### src/rtl/buf_share_arb_pkg.sv
// buf_share_arb_pkg: FSM state encoding and grant hold-limit constants shared by buf_share_arb and rr_pick
package buf_share_arb_pkg;
    localparam logic ST_IDLE  = 1'b0;
    localparam logic ST_GRANT = 1'b1;
    localparam int MAX_HOLD_MIN = 1;
    localparam int MAX_HOLD_MAX = 255;
    function automatic int clamp_hold(input int h);
        return h < MAX_HOLD_MIN ? MAX_HOLD_MIN : h > MAX_HOLD_MAX ? MAX_HOLD_MAX : h;
    endfunction
endpackage

### src/rtl/rr_pick.sv
// rr_pick: rotate-priority search of req from start with wrap (in: req, start, excl_last; out: found, idx)
module rr_pick
    import buf_share_arb_pkg::*;
#(
    parameter int N  = 4,
    parameter int IW = 2
) (
    input  logic [N-1:0]  req,
    input  logic [IW-1:0] start,
    input  logic          excl_last,
    output logic          found,
    output logic [IW-1:0] idx
);
    logic [IW-1:0] j;
    always_comb begin
        found = 1'b0;
        idx   = '0;
        j     = '0;
        for (int i = 0; i < N; i++) begin
            j = IW'((int'(start) + i) % N);
            if (!found && !(excl_last && i == N - 1) && req[j]) begin
                found = 1'b1;
                idx   = j;
            end
        end
    end
endmodule

### src/rtl/buf_share_arb.sv
// buf_share_arb: round-robin shared buffer/inverter lane (in: clock, reset, req, din, inv_mask; out: grant, grant_valid, grant_id, dout, dout_valid)
module buf_share_arb
    import buf_share_arb_pkg::*;
#(
    parameter  int NUM_REQ  = 4,
    parameter  int MAX_HOLD = 8,
    localparam int ID_W     = $clog2(NUM_REQ)
) (
    input  logic               clock,
    input  logic               reset,
    input  logic [NUM_REQ-1:0] req,
    input  logic [NUM_REQ-1:0] din,
    input  logic [NUM_REQ-1:0] inv_mask,
    output logic [NUM_REQ-1:0] grant,
    output logic               grant_valid,
    output logic [ID_W-1:0]    grant_id,
    output logic               dout,
    output logic               dout_valid
);
    localparam logic [7:0] HOLD_LAST = 8'(clamp_hold(MAX_HOLD) - 1);
    logic               state_q, state_d;
    logic [NUM_REQ-1:0] grant_q, grant_d;
    logic [ID_W-1:0]    gid_q, gid_d, ptr_q, ptr_d;
    logic [7:0]         hold_q, hold_d;
    logic               dout_q, dout_d, dv_q, dv_d;
    logic               timeout, rel, excl, found;
    logic [ID_W-1:0]    nxt, start, pick_idx;
    always_comb begin
        nxt     = ID_W'((int'(gid_q) + 1) % NUM_REQ);
        timeout = hold_q == HOLD_LAST;
        rel     = !req[gid_q] || timeout;
        start   = state_q == ST_GRANT ? nxt : ptr_q;
        // the owner competes again only on timeout; a dropped req excludes itself anyway
        excl    = state_q == ST_GRANT && !timeout;
    end
    rr_pick #(.N(NUM_REQ), .IW(ID_W)) u_pick (
        .req      (req),
        .start    (start),
        .excl_last(excl),
        .found    (found),
        .idx      (pick_idx)
    );
    always_ff @(posedge clock) begin
        if (reset) begin
            state_q <= ST_IDLE;
            grant_q <= '0;
            gid_q   <= '0;
            ptr_q   <= '0;
            hold_q  <= '0;
            dout_q  <= 1'b0;
            dv_q    <= 1'b0;
        end else begin
            state_q <= state_d;
            grant_q <= grant_d;
            gid_q   <= gid_d;
            ptr_q   <= ptr_d;
            hold_q  <= hold_d;
            dout_q  <= dout_d;
            dv_q    <= dv_d;
        end
    end
    always_comb begin
        state_d = state_q;
        grant_d = grant_q;
        gid_d   = gid_q;
        ptr_d   = ptr_q;
        hold_d  = hold_q + 8'd1;
        if (state_q == ST_IDLE || rel) begin
            ptr_d   = state_q == ST_GRANT ? nxt : ptr_q;
            state_d = found ? ST_GRANT : ST_IDLE;
            grant_d = found ? NUM_REQ'(1) << pick_idx : '0;
            gid_d   = found ? pick_idx : '0;
            hold_d  = '0;
        end
        dout_d = grant_valid ? din[gid_q] ^ inv_mask[gid_q] : 1'b0;
        dv_d   = grant_valid;
    end
    always_comb begin
        grant       = grant_q;
        grant_valid = state_q == ST_GRANT;
        grant_id    = gid_q;
        dout        = dout_q;
        dout_valid  = dv_q;
    end
endmodule

### config.mk
export PLATFORM = asap7
export DESIGN_NAME = buf_share_arb
export DESIGN_NICKNAME = d
export VERILOG_FILES = /design/src/rtl/buf_share_arb_pkg.sv /design/src/rtl/rr_pick.sv /design/src/rtl/buf_share_arb.sv
export SDC_FILE = /design/constraint.sdc
export NUM_CORES = 1
export LEC_CHECK = 0
export BUFFER_PORTS_ARGS = -buffer_cell BUFx2_ASAP7_75t_R
export CAP_MARGIN = 0
export CORE_MARGIN = 1.2
export CORE_UTILIZATION = 50
export CORNER = TC
export CTS_BUF_LIST = BUFx16f_ASAP7_75t_R
export CTS_CLUSTER_SIZE = 28
export DETAILED_ROUTE_END_ITERATION = 6
export GPL_TIMING_DRIVEN = 1
export HOLD_SLACK_MARGIN = 5.0
export PLACE_DENSITY = 0.75
export SYNTH_ARGS = -nofsm -noshare
export SYNTH_HDL_FRONTEND = slang
export SYNTH_SLANG_ARGS = --single-unit
### constraint.sdc
# times in ps, capacitances in fF
create_clock -name clock -period 323 [get_ports clock]
set_input_delay 48.45 -clock clock [delete_from_list [all_inputs] [get_ports clock]]
set_output_delay 48.45 -clock clock [all_outputs]
set_load 1 [all_outputs]
==> run metrics <==
GRT overflow=0; critical-path maximum fanout=9; vias in the first global route=between 1000 and 1500; Fmax achieved=roughly 3200 MHz; RSZ-0062 raised after global routing=false; xor and xnor area share after synthesis=8.17%; initial core utilization=52.9%; die extent in y=around 8.3 um; Crit Path Class=reg2reg; CP startpoint=grant_valid$_SDFFE_PP0P_; non-filler cells, final=~220; Cells after Synth=145; largest net degree at the start of global routing=12; layout cell share with drive strength beyond 1=between 40% and 50%; layout overhead on the synthesized area=27.2%; global-route wire length before repair=around 570 um; Avg Vias per Cell=between 6 and 7; DRT Pass-1 Iters=2; worst slew pin tran=between 60 and 70 ps; total CTS buffers=3; clock skew=between 1.5 and 2 ps; die area=approximately 70 um2; Fin. Hold Viols=0; worst hold start=reset; Syn. warnings=1; clock root buffer=BUFx16f; VDD IR max=~12 mV; Filler Cell Count=around 180; r2r startpoint=grant_valid$_SDFFE_PP0P_; CP startpoint kind=register; Worst Hold Class=in2reg; Syn Area/Cell=approximately 0.12 um2; CP peak stage delay=around 70 ps; DRC viols=0; delay-heaviest family, CP=compound AO/OA/AOI/OAI gates; status=complete, no violations; max-cap viol count=0; die width=8.34 um; ANT cells=0; area of the mapped netlist=around 18 um2; simple-gate area share of the yosys netlist=between 20 and 30%; PD cells=between 20000 and 25000 nW/um2; Final setup viols=0; Synth Flop Type=DFFHQNx1; DP Wirelength=280 um; CP most frequent cell=OA211x2; Multi-input gate area=between 10 and 15 um2; Placed Cells incl. Taps=218; Yosys reg bits=19; Slew HR=between 70% and 80%; Leakage Power=approximately 20 nW; clock latency on the worst-skew pair=~37 ps; PortBufs=22; Sequential Area=around 5.6 um2; register area share after synthesis=between 30% and 40%; final cycle utilization of the critical path=97.0%; worst-path cell chain=BUFx4f -> OR4x1 -> OA211x2 -> OA211x2 -> OA22x2 -> OR2x2 -> OAI22x1; final slew viol count=0; clock buffer depth=2; Post-layout nets=approximately 200; Crit-path slowest cell=DFFHQNx2; post-synthesis compound-gate area fraction=roughly a quarter; clock slew at reported path FFs=roughly 11 ps; syn_nets=around 160; H-tree Lvls=1; Buf+Inv Stages, Crit Path=1; GPL Wtd Cong=0.515; Tot GR Track Use=6.53%; CTS tree=built; via count=1400; Tmin final=~310 ps; adder-cell share of the synthesized area=0%; WL final=approximately 350 um; CP required=between 300 and 400 ps; # rows=21; DR iter-0 viols=15; core area=between 30 and 40 um2; combinational family with the most area after synthesis=simple AND/OR/NAND/NOR gates; critical path arrival=336 ps; antenna-violating nets left=0; CTS sink count=19; Async SR Flop Fraction=0%; Yosys cell types=25; Ports=23; Critical Path End Type=register; setup TNS=0 ps; DR WL/cell=~1.6 um
routing by layer:
layer | wire length (um) | GRT usage (%) | share of wire (%) | vias up
M2 | 132 | 13.9 | 38 | 723
M4 | 30 | 2.28 | 8.5 | 20
M7 | 0 | 0 | 0 | -
M6 | 0 | 0 | 0 | 0
M1 | - | - | - | 570
M3 | 166 | 12.1 | 47 | 87
M5 | 22 | 3.92 | 6.3 | 0
worst reg2reg max path, delay by kind of cell (launching register included):
family | cells | stage delay (ps)
AND/OR/NAND/NOR | 2 | 74
buffers and inverters | 1 | 33
flip-flops | 1 | 70
AO/OA/AOI/OAI | 4 | 123
per-stage QoR:
stage | total power, mW | area, um2 | utilization (%) | worst slack (ps) | hold WS (ps)
3_5_place_dp | 0.371 | 21.2 | 63.7 | 1.95 | 52.9
2_1_floorplan | 0.312 | 17.7 | - | 9.32 | 50.5
5_1_grt | 0.485 | 22.5 | 67.4 | 1.89 | 40.5
3_3_place_gp | 0.369 | 21.2 | 63.7 | 6.98 | 52.3
4_1_cts | 0.465 | 22.3 | 66.7 | 4.81 | 39.0
6_report | 0.468 | 22.5 | 67.4 | 9.70 | 39.2
cell usage after synthesis (3+ instances only):
master | number | area share, %
OAI21x1 | 6 | 4.0
OA211x2 | 7 | 4.6
XOR2x2 | 6 | 5.4
AND2x2 | 7 | 3.5
OR3x1 | 9 | 4.5
INVx1 | 14 | 3.5
XNOR2x2 | 3 | 2.7
DFFHQNx1 | 19 | 31
OR2x2 | 6 | 3.0
OAI22x1 | 3 | 2.5
OA21x2 | 9 | 5.2
NAND2x1 | 16 | 7.9
BUFx2 | 5 | 2.1
AND3x1 | 7 | 3.5
NOR2x1 | 7 | 3.5
AO21x1 | 6 | 3.0
final cells by class:
| cell class | instances | area share, % |
|---|---|---|
| repair buffers | 40 | 14.3 |
| clock inverters | 1 | 0.259 |
| well taps | 42 | 5.45 |
| inverters | 15 | 2.98 |
| clock buffers | 3 | 4.28 |
| multi-input cells | 104 | 48.1 |
| flip-flops and latches | 19 | 24.7 |
final timing paths:
check                           depth (start not counted)  slack, ps               endpoint
worst min register to register                          1         54  grant[3]$_SDFFE_PP0P_
worst max-delay path                                    7         10  grant[3]$_SDFFE_PP0P_
worst min-delay path                                    2         39  ptr_q[0]$_SDFFE_PP0P_
worst max register to register                          7         10  grant[3]$_SDFFE_PP0P_
state kept, by name, summed over array words and instances (netlist names):
register,count
hold_q,8
grant,4
grant_id,2
ptr_q,2
dout,1
dout_valid,1
grant_valid,1
cell families (layout without fill, tap and decap cells):
group | after synthesis | after routing
xor gates and xnor gates | 9 | 9
buffers and inverters | 22 | 59
DFF | 19 | 19
and+or+nand+nor | 58 | 58
AOI/OAI and AO/OA | 37 | 37
report_power, final:
part / leakage (nW) / total, mW / internal (mW) / switching [mW]
Sequential: 4.29 / 0.117 / 0.103 / 0.0139
Combinational: 14.0 / 0.258 / 0.135 / 0.123
Clock: 1.59 / 0.0928 / 0.0650 / 0.0277
Total: 19.9 / 0.468 / 0.303 / 0.164
cell usage in the layout, fill, tap and decap left out, types with 2 or more instances in the layout:
master,Yosys,final
INVx1,14,14
OR2x2,6,6
DFFHQNx1,19,18
OA21x2,9,9
AO21x1,6,6
AOI21x1,2,2
AND2x2,7,7
OA22x2,2,2
OAI22x1,3,3
OA211x2,7,7
INVx2,1,2
XNOR2x2,3,3
BUFx2,5,22
BUFx16f,0,3
XOR2x2,6,6
OR5x1,2,2
OR3x1,9,9
BUFx3,0,17
OR4x1,2,2
NOR2x1,7,7
NAND2x1,16,16
AO32x1,2,2
OAI21x1,6,6
AND3x1,7,7
timing repair:
item	CTS	global route
endpoints found under the hold margin	0	0
setup buffers	0	2
resized for setup	0	2
hold buffers	0	0
setup endpoints to repair	0	4
No activity file was read; power rests on OpenSTA's default activity.
